`src/rtl/dataint_ecc_error_logger_if.sv`:
```
// Bundle between the SECDED decode stage and the ECC error logger: the decoder
// flags, the access address and the CSR-side controls in, counters/log/irqs out.
interface dataint_ecc_error_logger_if #(
    parameter int ADDR_WIDTH = 16,
    parameter int CNT_WIDTH  = 16
);

    // Decoder side, aligned to the registered decoder flags.
    logic                  i_valid;
    logic [ADDR_WIDTH-1:0] i_addr;
    logic                  i_error_detected;
    logic                  i_double_error_detected;

    // CSR-side controls.
    logic [CNT_WIDTH-1:0]  i_ce_threshold;
    logic                  i_clear;

    // Status towards the CSR / interrupt fabric.
    logic [CNT_WIDTH-1:0]  o_ce_count;
    logic [CNT_WIDTH-1:0]  o_ue_count;
    logic                  o_log_valid;
    logic                  o_log_type;
    logic [ADDR_WIDTH-1:0] o_log_addr;
    logic                  o_log_overflow;
    logic                  o_irq_ce;
    logic                  o_irq_ue;

    // Driver of the decoder flags and CSR controls.
    modport master (
        output i_valid, i_addr, i_error_detected, i_double_error_detected,
        output i_ce_threshold, i_clear,
        input  o_ce_count, o_ue_count, o_log_valid, o_log_type, o_log_addr,
        input  o_log_overflow, o_irq_ce, o_irq_ue
    );

    // The logger itself.
    modport slave (
        input  i_valid, i_addr, i_error_detected, i_double_error_detected,
        input  i_ce_threshold, i_clear,
        output o_ce_count, o_ue_count, o_log_valid, o_log_type, o_log_addr,
        output o_log_overflow, o_irq_ce, o_irq_ue
    );

endinterface

```
`src/rtl/dataint_ecc_error_logger.sv`:
```
// ECC error logger: classifies registered SECDED decoder flags into correctable
// (CE) and uncorrectable (UE) events, keeps saturating counts, captures the first
// error (a UE displaces a held CE) and raises sticky interrupts. All outputs are
// registered, so an event sampled at edge N is visible after edge N.
module dataint_ecc_error_logger #(
    parameter int ADDR_WIDTH = 16,
    parameter int CNT_WIDTH  = 16
) (
    input  logic                   i_clk,
    input  logic                   i_rst,
    dataint_ecc_error_logger_if.slave bus
);

    typedef enum logic [1:0] {
        ST_IDLE    = 2'd0,
        ST_HOLD_CE = 2'd1,
        ST_HOLD_UE = 2'd2
    } log_state_e;

    localparam logic [CNT_WIDTH-1:0] CNT_MAX = '1;

    // Registered state.
    log_state_e            state_q;
    logic [CNT_WIDTH-1:0]  ce_cnt_q;
    logic [CNT_WIDTH-1:0]  ue_cnt_q;
    logic                  log_type_q;
    logic [ADDR_WIDTH-1:0] log_addr_q;
    logic                  ovf_q;
    logic                  irq_ce_q;
    logic                  irq_ue_q;

    // Next-state values.
    log_state_e            state_d;
    logic [CNT_WIDTH-1:0]  ce_cnt_d;
    logic [CNT_WIDTH-1:0]  ue_cnt_d;
    logic                  log_type_d;
    logic [ADDR_WIDTH-1:0] log_addr_d;
    logic                  ovf_d;
    logic                  irq_ce_d;
    logic                  irq_ue_d;

    // Event classification. A double-error flag always means UE, even when
    // the single-error flag is also raised by the decoder.
    logic is_ue;
    logic is_ce;

    assign is_ue = bus.i_valid & bus.i_double_error_detected;
    assign is_ce = bus.i_valid & bus.i_error_detected & ~bus.i_double_error_detected;

    // Clear is applied before the same-cycle event, so every next-state
    // computation starts from these "post-clear" views of the state.
    log_state_e            state_base;
    logic [CNT_WIDTH-1:0]  ce_cnt_base;
    logic [CNT_WIDTH-1:0]  ue_cnt_base;
    logic                  log_type_base;
    logic [ADDR_WIDTH-1:0] log_addr_base;
    logic                  ovf_base;
    logic                  irq_ce_base;
    logic                  irq_ue_base;

    assign state_base    = bus.i_clear ? ST_IDLE : state_q;
    assign ce_cnt_base   = bus.i_clear ? '0      : ce_cnt_q;
    assign ue_cnt_base   = bus.i_clear ? '0      : ue_cnt_q;
    assign log_type_base = bus.i_clear ? 1'b0    : log_type_q;
    assign log_addr_base = bus.i_clear ? '0      : log_addr_q;
    assign ovf_base      = bus.i_clear ? 1'b0    : ovf_q;
    assign irq_ce_base   = bus.i_clear ? 1'b0    : irq_ce_q;
    assign irq_ue_base   = bus.i_clear ? 1'b0    : irq_ue_q;

    // Log FSM state register.
    // NOTE: sequential state is written with non-blocking assignments so every
    // register samples the pre-edge values, independent of block ordering.
    always_ff @(posedge i_clk or posedge i_rst) begin
        if (i_rst) begin
            state_q <= ST_IDLE;
        end else begin
            state_q <= state_d;
        end
    end

    // Log FSM next state, captured address/type and overflow flag.
    // NOTE: every combinational output gets a default first, so no path can
    // leave a signal unassigned and infer a latch.
    always_comb begin
        state_d    = state_base;
        log_type_d = log_type_base;
        log_addr_d = log_addr_base;
        ovf_d      = ovf_base;

        unique case (state_base)
            ST_IDLE: begin
                if (is_ue) begin
                    state_d    = ST_HOLD_UE;
                    log_type_d = 1'b1;
                    log_addr_d = bus.i_addr;
                end else if (is_ce) begin
                    state_d    = ST_HOLD_CE;
                    log_type_d = 1'b0;
                    log_addr_d = bus.i_addr;
                end
            end
            ST_HOLD_CE: begin
                if (is_ue) begin
                    state_d    = ST_HOLD_UE;
                    log_type_d = 1'b1;
                    log_addr_d = bus.i_addr;
                    ovf_d      = 1'b1;
                end else if (is_ce) begin
                    ovf_d      = 1'b1;
                end
            end
            ST_HOLD_UE: begin
                if (is_ue || is_ce) begin
                    ovf_d = 1'b1;
                end
            end
            default: begin
                state_d = ST_IDLE;
            end
        endcase
    end

    // Saturating counters and sticky interrupt evaluation.
    always_comb begin
        ce_cnt_d = ce_cnt_base;
        ue_cnt_d = ue_cnt_base;

        if (is_ce && (ce_cnt_base != CNT_MAX)) begin
            ce_cnt_d = ce_cnt_base + 1'b1;
        end
        if (is_ue && (ue_cnt_base != CNT_MAX)) begin
            ue_cnt_d = ue_cnt_base + 1'b1;
        end

        // Compared against the next count every cycle, so a threshold lowered
        // below the current count raises the irq even without a new event.
        irq_ce_d = irq_ce_base |
                   ((bus.i_ce_threshold != '0) && (ce_cnt_d >= bus.i_ce_threshold));
        irq_ue_d = irq_ue_base | is_ue;
    end

    // Counter, log and interrupt registers.
    always_ff @(posedge i_clk or posedge i_rst) begin
        if (i_rst) begin
            ce_cnt_q   <= '0;
            ue_cnt_q   <= '0;
            log_type_q <= 1'b0;
            log_addr_q <= '0;
            ovf_q      <= 1'b0;
            irq_ce_q   <= 1'b0;
            irq_ue_q   <= 1'b0;
        end else begin
            ce_cnt_q   <= ce_cnt_d;
            ue_cnt_q   <= ue_cnt_d;
            log_type_q <= log_type_d;
            log_addr_q <= log_addr_d;
            ovf_q      <= ovf_d;
            irq_ce_q   <= irq_ce_d;
            irq_ue_q   <= irq_ue_d;
        end
    end

    assign bus.o_ce_count     = ce_cnt_q;
    assign bus.o_ue_count     = ue_cnt_q;
    assign bus.o_log_valid    = (state_q != ST_IDLE);
    assign bus.o_log_type     = log_type_q;
    assign bus.o_log_addr     = log_addr_q;
    assign bus.o_log_overflow = ovf_q;
    assign bus.o_irq_ce       = irq_ce_q;
    assign bus.o_irq_ue       = irq_ue_q;

endmodule

```
`src/flat_wrapper.sv`:
```
// flat-port wrapper written by rule: the top's interface ports become plain ports
module dataint_ecc_error_logger_flat 
#(
    parameter int ADDR_WIDTH = 16,
    parameter int CNT_WIDTH  = 16
)
  (i_clk, i_rst, bus_i_valid, bus_i_addr, bus_i_error_detected, bus_i_double_error_detected, bus_i_ce_threshold, bus_i_clear, bus_o_ce_count, bus_o_ue_count, bus_o_log_valid, bus_o_log_type, bus_o_log_addr, bus_o_log_overflow, bus_o_irq_ce, bus_o_irq_ue);
  dataint_ecc_error_logger_if #(.ADDR_WIDTH(ADDR_WIDTH), .CNT_WIDTH(CNT_WIDTH)) bus_i ();
  input  logic i_clk;
  input  logic i_rst;
  input wire logic [$bits(bus_i.i_valid)-1:0] bus_i_valid;
  input wire logic [$bits(bus_i.i_addr)-1:0] bus_i_addr;
  input wire logic [$bits(bus_i.i_error_detected)-1:0] bus_i_error_detected;
  input wire logic [$bits(bus_i.i_double_error_detected)-1:0] bus_i_double_error_detected;
  input wire logic [$bits(bus_i.i_ce_threshold)-1:0] bus_i_ce_threshold;
  input wire logic [$bits(bus_i.i_clear)-1:0] bus_i_clear;
  output wire logic [$bits(bus_i.o_ce_count)-1:0] bus_o_ce_count;
  output wire logic [$bits(bus_i.o_ue_count)-1:0] bus_o_ue_count;
  output wire logic [$bits(bus_i.o_log_valid)-1:0] bus_o_log_valid;
  output wire logic [$bits(bus_i.o_log_type)-1:0] bus_o_log_type;
  output wire logic [$bits(bus_i.o_log_addr)-1:0] bus_o_log_addr;
  output wire logic [$bits(bus_i.o_log_overflow)-1:0] bus_o_log_overflow;
  output wire logic [$bits(bus_i.o_irq_ce)-1:0] bus_o_irq_ce;
  output wire logic [$bits(bus_i.o_irq_ue)-1:0] bus_o_irq_ue;
  assign bus_i.i_valid = bus_i_valid;
  assign bus_i.i_addr = bus_i_addr;
  assign bus_i.i_error_detected = bus_i_error_detected;
  assign bus_i.i_double_error_detected = bus_i_double_error_detected;
  assign bus_i.i_ce_threshold = bus_i_ce_threshold;
  assign bus_i.i_clear = bus_i_clear;
  assign bus_o_ce_count = bus_i.o_ce_count;
  assign bus_o_ue_count = bus_i.o_ue_count;
  assign bus_o_log_valid = bus_i.o_log_valid;
  assign bus_o_log_type = bus_i.o_log_type;
  assign bus_o_log_addr = bus_i.o_log_addr;
  assign bus_o_log_overflow = bus_i.o_log_overflow;
  assign bus_o_irq_ce = bus_i.o_irq_ce;
  assign bus_o_irq_ue = bus_i.o_irq_ue;
  dataint_ecc_error_logger #(.ADDR_WIDTH(ADDR_WIDTH), .CNT_WIDTH(CNT_WIDTH)) u_core (.i_clk(i_clk), .i_rst(i_rst), .bus(bus_i));
endmodule
```
`config.mk`:
```
export PLATFORM = asap7
export DESIGN_NAME = dataint_ecc_error_logger_flat
export DESIGN_NICKNAME = d
export VERILOG_FILES = /design/src/rtl/dataint_ecc_error_logger_if.sv /design/src/rtl/dataint_ecc_error_logger.sv /design/src/flat_wrapper.sv
export SDC_FILE = /design/constraint.sdc
export NUM_CORES = 1
export LEC_CHECK = 0
export BUFFER_PORTS_ARGS = -buffer_cell BUFx3_ASAP7_75t_R
export CORE_ASPECT_RATIO = 1.25
export CORE_MARGIN = 1
export CORE_UTILIZATION = 60
export CORNER = BC
export DETAILED_ROUTE_END_ITERATION = 8
export PLACE_DENSITY_LB_ADDON = 0.2
export SLEW_MARGIN = 20
export SYNTH_ARGS = -nofsm -noshare
export SYNTH_HDL_FRONTEND = slang
export SYNTH_SLANG_ARGS = --single-unit
```
`constraint.sdc`:
```
# times in ps, capacitances in fF
create_clock -name i_clk -period 480 [get_ports i_clk]
set_input_delay 48 -clock i_clk [delete_from_list [all_inputs] [get_ports i_clk]]
set_output_delay 48 -clock i_clk [all_outputs]
set_load 2 [all_outputs]
```
`asap7_excerpts/config.mk`:
```
# Some lines of asap7/config.mk
# A value set with ?= is a default, which the design's own settings replace.
export DONT_USE_CELLS          = *x1p*_ASAP7* *xp*_ASAP7*
export DONT_USE_CELLS          += SDF* ICG*
export IO_PLACER_H             ?= M4
export IO_PLACER_V             ?= M5
export PLACE_DENSITY ?= 0.60
export MIN_ROUTING_LAYER       ?= M2
export MIN_CLK_ROUTING_LAYER   ?= M4
export MAX_ROUTING_LAYER       ?= M7
```
`asap7_excerpts/tech.lef`:
```
# Some lines of asap7/lef/asap7_tech_1x_201209.lef
LAYER M1
  TYPE ROUTING ;
  DIRECTION VERTICAL ;
  PITCH 0.036 ;
  WIDTH 0.018 ;
END M1
LAYER M2
  TYPE ROUTING ;
  DIRECTION HORIZONTAL ;
  WIDTH 0.018 ;
  PITCH 0.045 0.036 ;
END M2
LAYER M3
  TYPE ROUTING ;
  DIRECTION VERTICAL ;
  PITCH 0.036 ;
  WIDTH 0.018 ;
END M3
LAYER M4
  TYPE ROUTING ;
  DIRECTION HORIZONTAL ;
  PITCH 0.048 ;
  WIDTH 0.024 ;
END M4
LAYER M5
  TYPE ROUTING ;
  DIRECTION VERTICAL ;
  PITCH 0.048 ;
  WIDTH 0.024 ;
END M5
LAYER M6
  TYPE ROUTING ;
  DIRECTION HORIZONTAL ;
  PITCH 0.064 ;
  WIDTH 0.032 ;
END M6
LAYER M7
  TYPE ROUTING ;
  DIRECTION VERTICAL ;
  PITCH 0.064 ;
  WIDTH 0.032 ;
  TYPE ROUTING ;
  DIRECTION VERTICAL ;
END M7
# Some lines of asap7/lef/asap7sc7p5t_28_R_1x_220121a.lef
SITE asap7sc7p5t
  CLASS CORE ;
  SIZE 0.054 BY 0.270 ;
END asap7sc7p5t
```
`asap7_excerpts/setRC.tcl`:
```
# Some lines of asap7/setRC.tcl
# kohm/um and fF/um, for estimates until the routed wires are extracted.
set_layer_rc -layer M2 -resistance 4.62311E-02 -capacitance 1.84542E-01
set_layer_rc -layer M3 -resistance 3.63251E-02 -capacitance 1.53955E-01
set_layer_rc -layer M4 -resistance 2.03083E-02 -capacitance 1.89434E-01
set_layer_rc -layer M5 -resistance 1.93005E-02 -capacitance 1.71593E-01
set_layer_rc -layer M6 -resistance 1.18619E-02 -capacitance 1.76146E-01
set_layer_rc -layer M7 -resistance 1.25311E-02 -capacitance 1.47030E-01
set_wire_rc -signal -resistance 3.23151E-02 -capacitance 1.73323E-01
set_wire_rc -clock -resistance 5.13971E-02 -capacitance 1.44549E-01
```
`asap7_excerpts/cells.lib`:
```
/* An excerpt, not the whole library; the values are those that the flow read. It holds, for a
   selection of cell families, the type with the most total area after synthesis of the first run.
   Some cells of the worst setup path after synthesis of the first run are included. Delay tables
   are given for some arcs of that path. Where several tables fit an arc's edges, the slowest sets
   its delay; tables that set no delay on this path are left out. All files have the units and
   conditions of the first. Other cells, attributes and tables are omitted. */
/* asap7/lib/NLDM/asap7sc7p5t_AO_RVT_FF_nldm_211120.lib.gz */
library (asap7sc7p5t_AO_RVT_FF_nldm_211120) {
  delay_model : table_lookup;
  capacitive_load_unit (1,ff);
  leakage_power_unit : "1pW";
  time_unit : "1ps";
  voltage_unit : "1V";
  nom_temperature : 0;
  nom_voltage : 0.77;
  operating_conditions (PVT_0P77V_0C) {
    process : 1;
    temperature : 0;
    voltage : 0.77;
  }
  lu_table_template (delay_template_7x7_x1) {
    variable_1 : input_net_transition;
    variable_2 : total_output_net_capacitance;
  }
  cell (AO222x2_ASAP7_75t_R) {
    area : 0.17496;
    pin (Y) {
      direction : output;
      function : "(A1 * A2) + (B1 * B2) + (C1 * C2)";
      max_capacitance : 92.16;
      timing () {
        related_pin : "B1";
        timing_sense : positive_unate;
        timing_type : combinational;
        when : "(A1 * !A2 * B2 * !C1 * !C2)";
        cell_rise (delay_template_7x7_x1) {
          index_1 ("5, 10, 20, 40, 80, 160, 320");
          index_2 ("1.44, 2.88, 5.76, 11.52, 23.04, 46.08, 92.16");
          values ( \
            "19.0273, 21.7958, 26.4286, 34.6095, 50.0666, 80.5331, 141.292", \
            "20.4051, 23.1771, 27.7997, 35.9753, 51.4414, 81.9058, 142.67", \
            "23.4655, 26.2288, 30.8451, 39.0256, 54.4893, 84.9702, 145.736", \
            "28.305, 31.1031, 35.7991, 44.0732, 59.5092, 89.9699, 150.746", \
            "34.7586, 37.6443, 42.4019, 50.6978, 66.2907, 96.85, 157.644", \
            "42.8958, 46.0645, 51.0121, 59.3813, 74.9279, 105.545, 166.507", \
            "52.6435, 56.2264, 61.666, 70.3331, 85.9, 116.417, 177.29" \
          );
        }
      }
    }
    pin (A1) {
      direction : input;
      capacitance : 0.612009;
    }
    pin (A2) {
      direction : input;
      capacitance : 0.577875;
    }
    pin (B1) {
      direction : input;
      capacitance : 0.608173;
    }
    pin (B2) {
      direction : input;
      capacitance : 0.561761;
    }
    pin (C1) {
      direction : input;
      capacitance : 0.652363;
    }
    pin (C2) {
      direction : input;
      capacitance : 0.609353;
    }
  }
}
/* asap7/lib/NLDM/asap7sc7p5t_OA_RVT_FF_nldm_211120.lib.gz */
library (asap7sc7p5t_OA_RVT_FF_nldm_211120) {
  cell (OAI21x1_ASAP7_75t_R) {
    area : 0.11664;
    leakage_power () {
      value : 91.5746;
    }
    pin (Y) {
      direction : output;
      function : "(!A1 * !A2) + (!B)";
      max_capacitance : 46.08;
    }
    pin (A1) {
      direction : input;
      capacitance : 1.23921;
    }
    pin (A2) {
      direction : input;
      capacitance : 1.07892;
    }
    pin (B) {
      direction : input;
      capacitance : 1.37889;
    }
  }
}
/* asap7/lib/NLDM/asap7sc7p5t_SIMPLE_RVT_FF_nldm_211120.lib.gz */
library (asap7sc7p5t_SIMPLE_RVT_FF_nldm_250407) {
  lu_table_template (delay_template_7x7) {
    variable_1 : input_net_transition;
    variable_2 : total_output_net_capacitance;
  }
  cell (OR4x1_ASAP7_75t_R) {
    area : 0.10206;
    pin (Y) {
      direction : output;
      function : "(A) + (B) + (C) + (D)";
      max_capacitance : 46.08;
      timing () {
        related_pin : "B";
        timing_sense : positive_unate;
        timing_type : combinational;
        cell_fall (delay_template_7x7) {
          index_1 ("5, 10, 20, 40, 80, 160, 320");
          index_2 ("0.72, 1.44, 2.88, 5.76, 11.52, 23.04, 46.08");
          values ( \
            "23.7375, 26.6206, 31.3224, 39.2383, 53.3601, 80.29, 133.599", \
            "24.6858, 27.5613, 32.2623, 40.1823, 54.3012, 81.2437, 134.549", \
            "26.8262, 29.6945, 34.3977, 42.3257, 56.4516, 83.3903, 136.705", \
            "30.6761, 33.656, 38.4304, 46.4657, 60.6175, 87.5741, 140.866", \
            "36.7553, 39.7957, 44.6894, 52.8877, 67.3359, 94.4555, 147.783", \
            "47.0093, 50.2154, 55.2873, 63.6032, 78.1147, 105.36, 159.013", \
            "63.9752, 67.4709, 72.9623, 81.5975, 96.3486, 123.581, 177.147" \
          );
        }
      }
    }
    pin (A) {
      direction : input;
      capacitance : 0.65693;
    }
    pin (B) {
      direction : input;
      capacitance : 0.613645;
    }
    pin (C) {
      direction : input;
      capacitance : 0.612334;
    }
    pin (D) {
      direction : input;
      capacitance : 0.630443;
    }
  }
  cell (XNOR2x2_ASAP7_75t_R) {
    area : 0.16038;
    cell_leakage_power : 154.365;
    leakage_power () {
      value : 154.365;
    }
    pin (Y) {
      direction : output;
      function : "(A * B) + (!A * !B)";
      max_capacitance : 92.16;
    }
    pin (A) {
      direction : input;
      capacitance : 1.08224;
    }
    pin (B) {
      direction : input;
      capacitance : 1.01434;
    }
  }
}
/* asap7/lib/NLDM/asap7sc7p5t_SEQ_RVT_FF_nldm_220123.lib */
library (asap7sc7p5t_SEQ_RVT_FF_nldm_220123) {
  cell (DFFASRHQNx1_ASAP7_75t_R) {
    area : 0.37908;
    leakage_power () {
      value : 190.671;
    }
    pin (QN) {
      direction : output;
      function : "IQN";
      max_capacitance : 46.08;
    }
    pin (CLK) {
      direction : input;
      capacitance : 0.503152;
    }
    pin (D) {
      direction : input;
      capacitance : 0.623429;
    }
    pin (RESETN) {
      direction : input;
      capacitance : 0.802909;
    }
    pin (SETN) {
      direction : input;
      capacitance : 1.16446;
    }
    ff (IQN,IQNN) {
      clear : "!SETN";
      clocked_on : "CLK";
      next_state : "!D";
      preset : "!RESETN";
    }
  }
}
```
### Use of the excerpt's cells after synthesis of the first run

Instances and area
* DFFASRHQNx1: count 54, area 20.470 sq um
* XNOR2x2: count 20, area 3.208 sq um
* OAI21x1: count 26, area 3.033 sq um
* OR4x1: count 13, area 1.327 sq um
* AO222x2: count 1, area 0.175 sq um
* types not in the excerpt (40): count 278, area 25.296 sq um
* all cells: count 392, area 53.509 sq um

### Worst setup path after synthesis of the first run, arc by arc

Ideal clock, no wire load.

* path type: reg2reg
* launch clock arrival: 0.0 ps

Arc by arc
* DFFASRHQNx1: timing arc CLK to QN, edge in and out rise to fall, input slew 0.0 ps, output load 1.33 fF, arc delay 38.3 ps, arrival at the output 38.3 ps
* BUFx6f: timing arc A to Y, edge in and out fall to fall, input slew 18.3 ps, output load 5.80 fF, arc delay 17.6 ps, arrival at the output 55.9 ps
* OR5x1: timing arc B to Y, edge in and out fall to fall, input slew 8.6 ps, output load 0.69 fF, arc delay 28.2 ps, arrival at the output 84.1 ps
* BUFx3: timing arc A to Y, edge in and out fall to fall, input slew 11.3 ps, output load 5.21 fF, arc delay 18.0 ps, arrival at the output 102.1 ps
* OR5x2: timing arc E to Y, edge in and out fall to fall, input slew 11.9 ps, output load 4.38 fF, arc delay 46.5 ps, arrival at the output 148.6 ps
* OR4x1: timing arc B to Y, edge in and out fall to fall, input slew 22.0 ps, output load 1.70 fF, arc delay 30.9 ps, arrival at the output 179.5 ps
* XNOR2x1: timing arc B to Y, edge in and out fall to fall, input slew 15.1 ps, output load 2.79 fF, arc delay 20.7 ps, arrival at the output 200.2 ps
* XNOR2x2: timing arc B to Y, edge in and out fall to rise, input slew 18.2 ps, output load 1.22 fF, arc delay 23.6 ps, arrival at the output 223.7 ps
* AND4x1: timing arc A to Y, edge in and out rise to rise, input slew 8.5 ps, output load 0.66 fF, arc delay 19.6 ps, arrival at the output 243.3 ps
* AND4x1: timing arc A to Y, edge in and out rise to rise, input slew 10.1 ps, output load 0.60 fF, arc delay 19.7 ps, arrival at the output 263.1 ps
* AO222x2: timing arc B1 to Y, edge in and out rise to rise, input slew 9.7 ps, output load 0.62 fF, arc delay 18.7 ps, arrival at the output 281.8 ps

* arrival: 281.8 ps
* data required time: 465.2 ps
* slack: 183.4 ps

==> flow_summary.json, run 1 <==
{
  "drtPass1Iterations": 4,
  "synth_warnings": 1,
  "setup_viol": 0,
  "min_path_type": "input port to register",
  "period_share_pct": 67.7,
  "ctsResizeCount": 0,
  "rsz0062_at_grt": "no",
  "start_kind": "register",
  "required_ps": 512,
  "grt.total_usage_pct": 10.0,
  "synth.avg_cell_area_um2": 0.137,
  "h-tree-depth": 2,
  "gp_congestion": 0.564,
  "path_common_cell": "AND4x1",
  "synth_cells": 392,
  "nFillCells": 476,
  "leakagePower_uw": 0.0335,
  "p_switching_uw": 112,
  "ys_ff_latch": 54,
  "core_um2": 85.9,
  "antenna-diode-count": 0,
  "num_io_pins": 91,
  "ant_nets": 0,
  "ys.flop_type": "DFFASRHQNx1",
  "hold_viol": 0,
  "overflow": 0,
  "endpoint_kind": "register",
  "clkSinkCount": 54,
  "setup_tns_ps": 0,
  "slew-limit-headroom_pct": 63.2,
  "final_net_count": 566,
  "cts_setup_buffers": 0,
  "cts_buffer_depth": 2,
  "worst-setup-path-type": "register to register",
  "multiInputGateArea_um2": 28.1,
  "worst_pin_slew_ps": 118,
  "clkLatencyLatePin_ps": 45,
  "crit_chain": "OR5x1, OR5x2, OR4x1, XNOR2x1, XNOR2x2, AND4x1, AND4x1, AO222x2",
  "drt_iter0_drc": 95,
  "outcome": "complete, no violations",
  "hold_buffers": 0,
  "worst_slack_ps": 155,
  "switching_share_pct": 38.3,
  "row_count": 38,
  "ir_drop_uv": 2370,
  "cts_made_buffers": 5,
  "fin_skew_ps": 5.21,
  "grt_pass1_wl_mm": 1.75,
  "fmax_mhz": 3080,
  "die_h_um": 12.6,
  "avgRoutedWirePerCell_um": 1.76,
  "start_util_pct": 62.3,
  "grt_max_degree": 38,
  "cts_root_buf": "BUFx2",
  "area_growth_pct": 22.0,
  "seq_power_share_pct": 43.6,
  "vias_per_cell": 6.61,
  "routed_wl_mm": 1.06,
  "finalMaxSlewViolations": 0,
  "intPower_uw": 180,
  "cap_violations": 0,
  "hold_ws_ps": 11.7,
  "dp_hpwl_um": 851,
  "syn_area_um2": 53.5,
  "synth_top_area_cell": "DFFASRHQNx1",
  "seqCellArea_um2": 20.5,
  "p_clk_share_pct": 28.0,
  "grt_pass1_vias": 3860,
  "cp_slowest_cell": "DFFASRHQNx1",
  "worstPathArrival_ps": 357,
  "die_x_um": 10.4,
  "async_flop_share_pct": 100,
  "dieArea_um2": 131,
  "drcViolationCount": 0,
  "placement.io_buffers": 90,
  "finalInstanceArea_um2": 65.3,
  "path_clk_slew_ps": 40,
  "synth_seq_area_share_pct": 38.3,
  "pre_cts_ws_ps": 132,
  "synth_top_cell_area_share_pct": 38.3,
  "placed_area_um2": 64.4,
  "postLayoutCoreUtil_pct": 76.0,
  "power_density_mw_per_mm2": 4480,
  "vias": 4000,
  "synth_area_leaders": "DFFASRHQNx1, XNOR2x2, OAI21x1",
  "drive_above_1_share_pct": 38.2,
  "ys_types": 45,
  "period_minus_slack_ps": 325,
  "critPathMaxStageDelay_ps": 67,
  "comb_power_share_pct": 28.4,
  "cts_tree": "built",
  "crit_fanout": 8
}
[power by group through the flow]
| stage | registers, uW | clock network [uW] | logic [uW] |
|---|---|---|---|
| 2_1_floorplan | 130 | 0 | 54.1 |
| 3_3_place_gp | 131 | 0 | 82.3 |
| 3_5_place_dp | 131 | 0 | 83.0 |
| 4_1_cts | 127 | 81.3 | 83.1 |
| 5_1_grt | 128 | 86.0 | 87.1 |
| 6_report | 127 | 81.8 | 83.0 |
[layout by cell type (no fill, tap or decap), types with 6 or more instances in the layout]
cell	n
TIEHIx1	54
OR3x1	21
NOR3x1	6
AND3x1	7
BUFx3	93
AND2x2	9
OR4x1	13
OR5x1	11
OA211x2	7
DFFASRHQNx1	54
NAND2x1	10
OR2x2	14
OAI21x1	26
OA21x2	25
AO21x1	8
INVx1	69
XNOR2x2	20
NOR2x1	28
[registers in the layout (all words and copies together) (netlist names)]
signal,flops
u_core.bus.o_irq_ce,1
u_core.state_q,2
u_core.bus.o_ce_count,16
u_core.bus.o_log_addr,16
u_core.bus.o_ue_count,16
u_core.bus.o_log_overflow,1
u_core.bus.o_log_type,1
u_core.bus.o_irq_ue,1
[area by class of cell]
type | instances | area share (%)
inverter | 71 | 4.82
timing repair buffer | 93 | 12.5
sequential | 54 | 31.4
multi-input combinational | 249 | 43.0
tie | 54 | 3.62
clock buffer | 5 | 0.558
tap | 76 | 3.40
clock inverter | 3 | 0.759
[per-stage QoR]
stage | total power [uW] | instances
finish | 292 | 605
global route | 301 | 605
CTS | 292 | 605
detailed placement | 214 | 597
global placement | 213 | 597
floorplan | 184 | 445
[worst paths after layout]
kind / endpoint / slack (ps) / start / cells past startpoint
max: u_core.bus.o_irq_ce$_DFF_PP0_ / 155 / u_core.bus.o_ce_count[5]$_DFF_PP0_ / 8
min: u_core.bus.o_log_addr[5]$_DFF_PP0_ / 12 / bus_i_addr[5] / 2
max reg2reg: u_core.bus.o_irq_ce$_DFF_PP0_ / 155 / u_core.bus.o_ce_count[5]$_DFF_PP0_ / 8
min reg2reg: u_core.bus.o_ue_count[15]$_DFF_PP0_ / 43 / u_core.bus.o_ue_count[15]$_DFF_PP0_ / 1
max in group asynchronous: u_core.bus.o_log_addr[11]$_DFF_PP0_ / 371 / i_rst / 3
min in group asynchronous: u_core.bus.o_ce_count[0]$_DFF_PP0_ / 21 / i_rst / 2
[worst max-delay path, delay by kind of cell, from the launching register on]
family,cells,cell delay (ps)
flip-flops,1,67
AO/OA/AOI/OAI,1,19
XOR/XNOR,2,46
AND/OR/NAND/NOR,5,177
[Yosys cell counts (all sizes together), types with 2 or more instances]
master / number
XOR2: 2
NOR2: 29
AOI211: 2
BUF: 17
OR2: 16
INV: 71
DFFASRHQN: 54
XNOR2: 22
AOI21: 5
AND2: 9
OAI21: 26
AND5: 5
OA211: 7
AND4: 2
AND3: 7
OA21: 25
OR4: 17
MAJ: 2
AO211: 2
NOR3: 6
OR3: 21
NAND2: 11
OR5: 15
AO21: 8
OA31: 2
[cell families after synthesis]
| family | after synthesis | synth area share, % |
|---|---|---|
| flip-flops | 54 | 38.3 |
| XOR/XNOR | 24 | 7.25 |
| AND/OR/NAND/NOR | 139 | 25.8 |
| AO/OA/AOI/OAI | 84 | 18.9 |
| adder cells (fa/ha/maj) | 2 | 0.490 |
| buffers and inverters | 88 | 9.18 |
| other | 1 | 0.0817 |
[routing by layer]
| metal | share of wire, % | vias up | GRT usage, % | wire, um |
|---|---|---|---|---|
| M7 | 0 | - | 0 | 0 |
| M5 | 4.9 | 0 | 3.52 | 52 |
| M4 | 9.8 | 60 | 2.75 | 104 |
| M1 | - | 1544 | - | - |
| M6 | 0 | 0 | 0 | 0 |
| M3 | 54 | 235 | 22.6 | 571 |
| M2 | 31 | 2161 | 19.7 | 335 |
No activity file was read; power rests on OpenSTA's default activity.
==> run 2, diff against run 1 <==
--- a/config.mk
+++ b/config.mk
@@ -5,10 +5,11 @@
 export SDC_FILE = /design/constraint.sdc
 export NUM_CORES = 1
 export LEC_CHECK = 0
+export ABC_AREA = 1
 export BUFFER_PORTS_ARGS = -buffer_cell BUFx3_ASAP7_75t_R
 export CORE_ASPECT_RATIO = 1.25
 export CORE_MARGIN = 1
-export CORE_UTILIZATION = 60
+export CORE_UTILIZATION = 57
 export CORNER = BC
 export DETAILED_ROUTE_END_ITERATION = 8
 export PLACE_DENSITY_LB_ADDON = 0.2
==> constraint.sdc (replaced) <==
# times in ps, capacitances in fF
create_clock -name i_clk -period 325 [get_ports i_clk]
set_input_delay 32.5 -clock i_clk [delete_from_list [all_inputs] [get_ports i_clk]]
set_output_delay 32.5 -clock i_clk [all_outputs]
set_load 2 [all_outputs]
==> run 2 against run 1 <==
Effect of this change:
- synthesized cell count grew 28%
- non-clock buffer count grew 33
- die area grew 19%
- worst setup slack lost 140 ps
- global-route usage grew 0.18 points
- flip-flop and latch count is the same
- critical path type unchanged
- clock power grew 56%
- critical endpoint unchanged
- via count grew 16%
- register-to-register slack lost 140 ps
- cell count grew 26%
==> flow_summary.json, run 2 <==
{
  "outcome": "complete, no violations",
  "cts_buffer_depth": 2,
  "synth_cells": 500,
  "r2r_start": "u_core.bus.o_ce_count[4]$_DFF_PP0_",
  "hold_ws_ps": 10.2,
  "worst_pin_slew_ps": 165,
  "clkSinkCount": 54,
  "fin_skew_ps": 3.65,
  "cap_violations": 0,
  "placement.io_buffers": 90,
  "ys_ff_latch": 54,
  "area_growth_pct": 24.6,
  "synth_seq_area_share_pct": 32.6,
  "endpoint_kind": "register",
  "drt_iter0_drc": 83,
  "hold_path.startpoint": "bus_i_addr[12]",
  "dp_hpwl_mm": 1.04,
  "cp_top_family": "simple AND/OR/NAND/NOR gates",
  "vias": 4638,
  "hold_viol": 0,
  "drtPass1Iterations": 3,
  "finalMaxSlewViolations": 0,
  "wl_m3_um": 691,
  "critPathMaxStageDelay_ps": 57,
  "cp_slowest_cell": "DFFASRHQNx1",
  "synth_warnings": 1,
  "dieArea_um2": 157,
  "die_h_um": 13.7,
  "yosysMostFrequentCell": "INVx1",
  "final_net_count": 714,
  "synth.avg_cell_area_um2": 0.126,
  "die_x_um": 11.4,
  "route.m4.wl_um": 118,
  "fin_cells": 763,
  "vias_per_cell": 6.08,
  "period_share_pct": 96.3,
  "path_common_cell": "NOR2x1",
  "syn_area_um2": 62.9,
  "grt.total_usage_pct": 10.2,
  "clkLatencyLatePin_ps": 46,
  "layout_common_cells": "BUFx3, INVx1, NOR2x1",
  "async_flop_share_pct": 100,
  "drive_above_1_share_pct": 30.0,
  "power_density_mw_per_mm2": 5660,
  "synth_top_area_cell": "DFFASRHQNx1",
  "worst-setup-path-type": "register to register",
  "synth_common_cells": "INVx1, NOR2x1, NAND2x1",
  "required_ps": 357,
  "avgRoutedWirePerCell_um": 1.64,
  "cts_tree": "built",
  "start_util_pct": 58.0,
  "final_common_cell": "BUFx3",
  "setup_tns_ps": 0,
  "overflow": 0,
  "r2r_cells": 16,
  "crit_cells": 16,
  "gp_congestion": 0.561,
  "nFillCells": 614,
  "drcViolationCount": 0,
  "crit_fanout": 9,
  "rsz0062_at_grt": "no",
  "synth_top_cell_area_share_pct": 32.6,
  "antenna-diode-count": 0,
  "m2Wirelength_um": 398,
  "crit_chain": "NOR2x2, NAND2x1, NOR2x1, NAND2x1, OAI21x1, BUFx3, NAND2x1, NAND2x2, XOR2x2, NOR2x1, AOI21x1, NOR2x1, NOR2x1, NOR2x1, OAI21x1, NAND2x2",
  "cts_made_buffers": 5,
  "fmax_mhz": 3200,
  "placed_cells": 738,
  "h-tree-depth": 2,
  "worstPathArrival_ps": 345,
  "min_path_cells": 3,
  "ant_nets": 0,
  "core_um2": 108,
  "leakagePower_uw": 0.0414,
  "grt_pass1_wl_mm": 2.08,
  "cp_num_buf_inv": 1,
  "row_count": 43,
  "setup_viol": 0,
  "ctsResizeCount": 0,
  "path_clk_slew_ps": 23,
  "grt_max_degree": 31,
  "grt_pass1_vias": 4625,
  "slew-limit-headroom_pct": 48.4,
  "power_uw": 443,
  "ys_types": 31,
  "routed_wl_mm": 1.26,
  "num_io_pins": 91,
  "startpoint": "u_core.bus.o_ce_count[4]$_DFF_PP0_",
  "synth_area_leaders": "DFFASRHQNx1, NOR2x1, NAND2x1",
  "ys.flop_type": "DFFASRHQNx1",
  "ir_drop_uv": 2340,
  "period_minus_slack_ps": 313,
  "min_path_type": "input port to register",
  "cts_root_buf": "BUFx4",
  "start_kind": "register"
}
[run 2: tightest hold or removal path, cell delays in order]
cell	delay (ps)
BUFx2	11
BUFx3	11
AO21x1	14
[run 2: layer usage]
metal | part of all wire [%] | global-route usage, %
M4 | 9.4 | 2.50
M7 | 0 | 0
M5 | 3.7 | 3.03
M2 | 32 | 20.1
M6 | 0 | 0
M3 | 55 | 23.4
[run 2: repair_timing]
| action | in CTS | in global routing |
|---|---|---|
| setup buffers | 0 | 1 |
| setup endpoints to repair | 0 | 1 |
| hold endpoints to repair | 16 | 0 |
| hold buffers | 16 | 0 |
[run 2: final cells by class]
class                      instances  area [um2]  share of cell area (%)
inverter                         103        4.55                    5.81
tap                               86        2.51                    3.20
clock inverter                     2       0.160                   0.205
timing repair buffer             126        11.0                    14.1
sequential                        54        20.5                    26.1
multi-input combinational        332        36.6                    46.8
clock buffer                       6       0.583                   0.745
tie                               54        2.36                    3.02
[run 2: final timing paths]
path	end	slack, ps
worst max-delay path	u_core.bus.o_irq_ce$_DFF_PP0_	12
worst min-delay path	u_core.bus.o_log_addr[12]$_DFF_PP0_	10
worst max register to register	u_core.bus.o_irq_ce$_DFF_PP0_	12
worst min register to register	u_core.bus.o_log_overflow$_DFF_PP0_	47
max in group asynchronous	u_core.bus.o_log_addr[1]$_DFF_PP0_	224
min in group asynchronous	u_core.bus.o_ue_count[8]$_DFF_PP0_	26
[run 2: power by group]
| part | internal [uW] | total [uW] | switching (uW) |
|---|---|---|---|
| registers | 171 | 176 | 5.42 |
| clock network | 45.0 | 128 | 82.7 |
| logic | 60.4 | 139 | 78.6 |
| total | 276 | 443 | 167 |
[run 2: stage by stage]
stage | worst slack, ps | util (%) | area (um2)
6_report | 12.1 | 72.2 | 78.3
5_1_grt | 0.584 | 72.2 | 78.3
4_1_cts | 12.7 | 72.1 | 78.2
3_5_place_dp | -2.28 | 70.3 | 76.3
3_3_place_gp | 1.30 | 70.3 | 76.3
2_1_floorplan | 42.0 | - | 65.2
[run 2: cells by family (layout without fill, tap and decap cells)]
group / after synthesis / after routing / share of synthesized area [%]
compound gates: 79 / 79 / 13.6
xor+xnor: 22 / 22 / 5.64
fa+ha+maj: 2 / 2 / 0.418
buf+inv: 113 / 237 / 9.07
flops: 54 / 54 / 32.6
other cells: 1 / 54 / 0.0696
simple gates: 229 / 229 / 38.6
==> run 3, diff against run 2 <==
--- a/config.mk
+++ b/config.mk
@@ -5,11 +5,10 @@
 export SDC_FILE = /design/constraint.sdc
 export NUM_CORES = 1
 export LEC_CHECK = 0
-export ABC_AREA = 1
 export BUFFER_PORTS_ARGS = -buffer_cell BUFx3_ASAP7_75t_R
 export CORE_ASPECT_RATIO = 1.25
 export CORE_MARGIN = 1
-export CORE_UTILIZATION = 57
+export CORE_UTILIZATION = 56
 export CORNER = BC
 export DETAILED_ROUTE_END_ITERATION = 8
 export PLACE_DENSITY_LB_ADDON = 0.2
==> run 3 against run 2 <==
Effect of this change:
- total power increased by 5.3%
- highest routed layer unchanged
- clock power up 16%
- largest cell class unchanged
- hold slack got worse by 0.46 ps
- first-iteration DRC count shrank 6.0%
- utilization down 0.060 points
- fmax up 3.1%
- routed wire length is 11% lower
- non-clock buffer count down 5
- critical endpoint unchanged
==> flow_summary.json, run 3 (same netlist as run 1, synthesis figures left out) <==
{
  "outcome": "complete, no violations",
  "crit_fanout": 6,
  "leakagePower_uw": 0.0362,
  "drive_above_1_share_pct": 41.3,
  "period_minus_slack_ps": 303,
  "endpoint_kind": "register",
  "top_layer": "M5",
  "vias": 4180,
  "hold_ws_ps": 9.77,
  "die_x_um": 10.7,
  "ir_drop_uv": 4730,
  "final_common_cell": "BUFx3",
  "grt_max_degree": 55,
  "h-tree-depth": 2,
  "cap_violations": 0,
  "cts_made_buffers": 5,
  "cts_buffer_depth": 2,
  "ff2ff_setup_slack_ps": 22,
  "grt_pass1_wl_mm": 1.80,
  "placement.io_buffers": 90,
  "layout_common_cells": "BUFx3, INVx1, DFFASRHQNx1, TIEHIx1, NOR2x1",
  "avgRoutedWirePerCell_um": 1.75,
  "drt_iter0_drc": 78,
  "hold_end": "u_core.bus.o_log_addr[5]$_DFF_PP0_",
  "grt.total_usage_pct": 10.1,
  "worst_pin_slew_ps": 140,
  "fin_cells": 637,
  "final_net_count": 594,
  "p_clk_share_pct": 31.9,
  "switching_share_pct": 34.9,
  "num_io_pins": 91,
  "cts_root_buf": "BUFx4",
  "r2r_cells": 8,
  "seq_power_share_pct": 40.3,
  "intPower_uw": 304,
  "min_path_cells": 3,
  "vias_per_cell": 6.56,
  "row_count": 40,
  "m2Wirelength_um": 358,
  "wl_m3_um": 601,
  "pre_cts_ws_ps": 20.4,
  "setup_tns_ps": 0,
  "start_util_pct": 57.0,
  "worst-setup-path-type": "register to register",
  "rsz0062_at_grt": "no",
  "core_um2": 93.9,
  "fin_skew_ps": 3.27,
  "grt_pass1_vias": 4011,
  "antenna-diode-count": 0,
  "min_path_type": "input port to register",
  "setup_viol": 0,
  "critPathMaxStageDelay_ps": 52,
  "crit_chain": "OR5x2, OR5x2, OR4x1, XNOR2x1, XNOR2x2, AND4x1, AND4x1, AO222x2",
  "r2r_start": "u_core.bus.o_ce_count[3]$_DFF_PP0_",
  "finalMaxSlewViolations": 0,
  "hold_viol": 0,
  "power_density_mw_per_mm2": 6880,
  "path_clk_slew_ps": 23,
  "gp_congestion": 0.552,
  "nFillCells": 532,
  "cp_slowest_cell": "DFFASRHQNx1",
  "clkLatencyLatePin_ps": 45,
  "worst_slack_ps": 21.6,
  "start_kind": "register",
  "drcViolationCount": 0,
  "route.m4.wl_um": 95,
  "dieArea_um2": 139,
  "slew-limit-headroom_pct": 56.3,
  "routed_wl_mm": 1.12,
  "hold_path.startpoint": "bus_i_addr[5]",
  "period_share_pct": 93.3,
  "area_growth_pct": 26.6,
  "power_uw": 466,
  "timing.rr.end": "u_core.bus.o_irq_ce$_DFF_PP0_",
  "placed_cells": 613,
  "overflow": 0,
  "required_ps": 357,
  "worstPathArrival_ps": 336,
  "clkSinkCount": 54,
  "fmax_mhz": 3300,
  "ant_nets": 0,
  "drtPass1Iterations": 3,
  "comb_power_share_pct": 27.8,
  "p_switching_uw": 162,
  "cts_tree": "built",
  "die_h_um": 12.9,
  "dp_hpwl_um": 862
}
==> run 3: changes by cell type in the layout (fill, tap and decap cells not counted), moves of 12 or more <==
cell,change
INVx1,-31
NAND3x1,-13
OA21x2,+24
OR3x1,+21
XNOR2x2,+12
NOR2x1,-35
AO21x1,-14
OR2x2,+13
NAND2x1,-50
NOR2x2,-13
OR4x1,+12
AOI21x1,-20
AND3x1,-17
==> run 3: timing repair <==
item | 4_1_cts | 5_1_grt
hold buffers | 16 | 0
setup buffers | 0 | 0
setup endpoints to repair | 0 | 0
hold endpoints to repair | 16 | 0
resized for setup | 0 | 0
==> run 3: how the worst max path moves through the flow <==
stage	start	endpoint	slack, ps	depth (start not counted)
after floorplan	u_core.bus.o_ce_count[5]$_DFF_PP0_	u_core.bus.o_irq_ce$_DFF_PP0_	28	10
after global placement	bus_i_clear	u_core.bus.o_irq_ce$_DFF_PP0_	23	9
after detailed placement	bus_i_clear	u_core.bus.o_irq_ce$_DFF_PP0_	20	9
after CTS	u_core.bus.o_ce_count[1]$_DFF_PP0_	u_core.bus.o_irq_ce$_DFF_PP0_	23	8
after global routing	u_core.bus.o_ce_count[1]$_DFF_PP0_	u_core.bus.o_irq_ce$_DFF_PP0_	16	8
final	u_core.bus.o_ce_count[3]$_DFF_PP0_	u_core.bus.o_irq_ce$_DFF_PP0_	22	8
==> run 3: power groups by stage <==
stage / logic [uW] / clock network, uW / registers (uW)
finish: 130 / 149 / 188
global route: 136 / 157 / 189
CTS: 130 / 151 / 188
detailed placement: 125 / 0 / 193
global placement: 124 / 0 / 192
floorplan: 79.9 / 0 / 192
==> run 3: per-layer routing <==
layer	vias to the layer above	GRT usage, %
M6	0	0
M3	255	22.3
M2	2261	20.4
M5	0	3.50
M4	64	2.86
M7	-	0
M1	1600	-
==> run 3: layout make-up <==
cell class,instances,area (um2),share of cell area [%]
Multi-Input combinational cell,249,28.1,41.5
Sequential cell,54,20.5,30.2
Timing Repair Buffer,121,10.4,15.4
Inverter,71,3.15,4.65
Tie cell,54,2.36,3.49
Tap cell,80,2.33,3.44
Clock buffer,6,0.744,1.10
Clock inverter,2,0.175,0.258
==> run 3: through the flow <==
step,utilization [%],area (um2)
after floorplan,-,55.8
after global placement,69.9,65.6
after detailed placement,69.9,65.6
after CTS,72.1,67.7
after global routing,72.1,67.7
final,72.1,67.7
==> run 3: worst max-delay path: cells and delay by family (launching register included) <==
family,cells,cell delay (ps)
AO/OA/AOI/OAI,1,19
XOR/XNOR,2,45
flip-flops,1,52
AND/OR/NAND/NOR,5,172
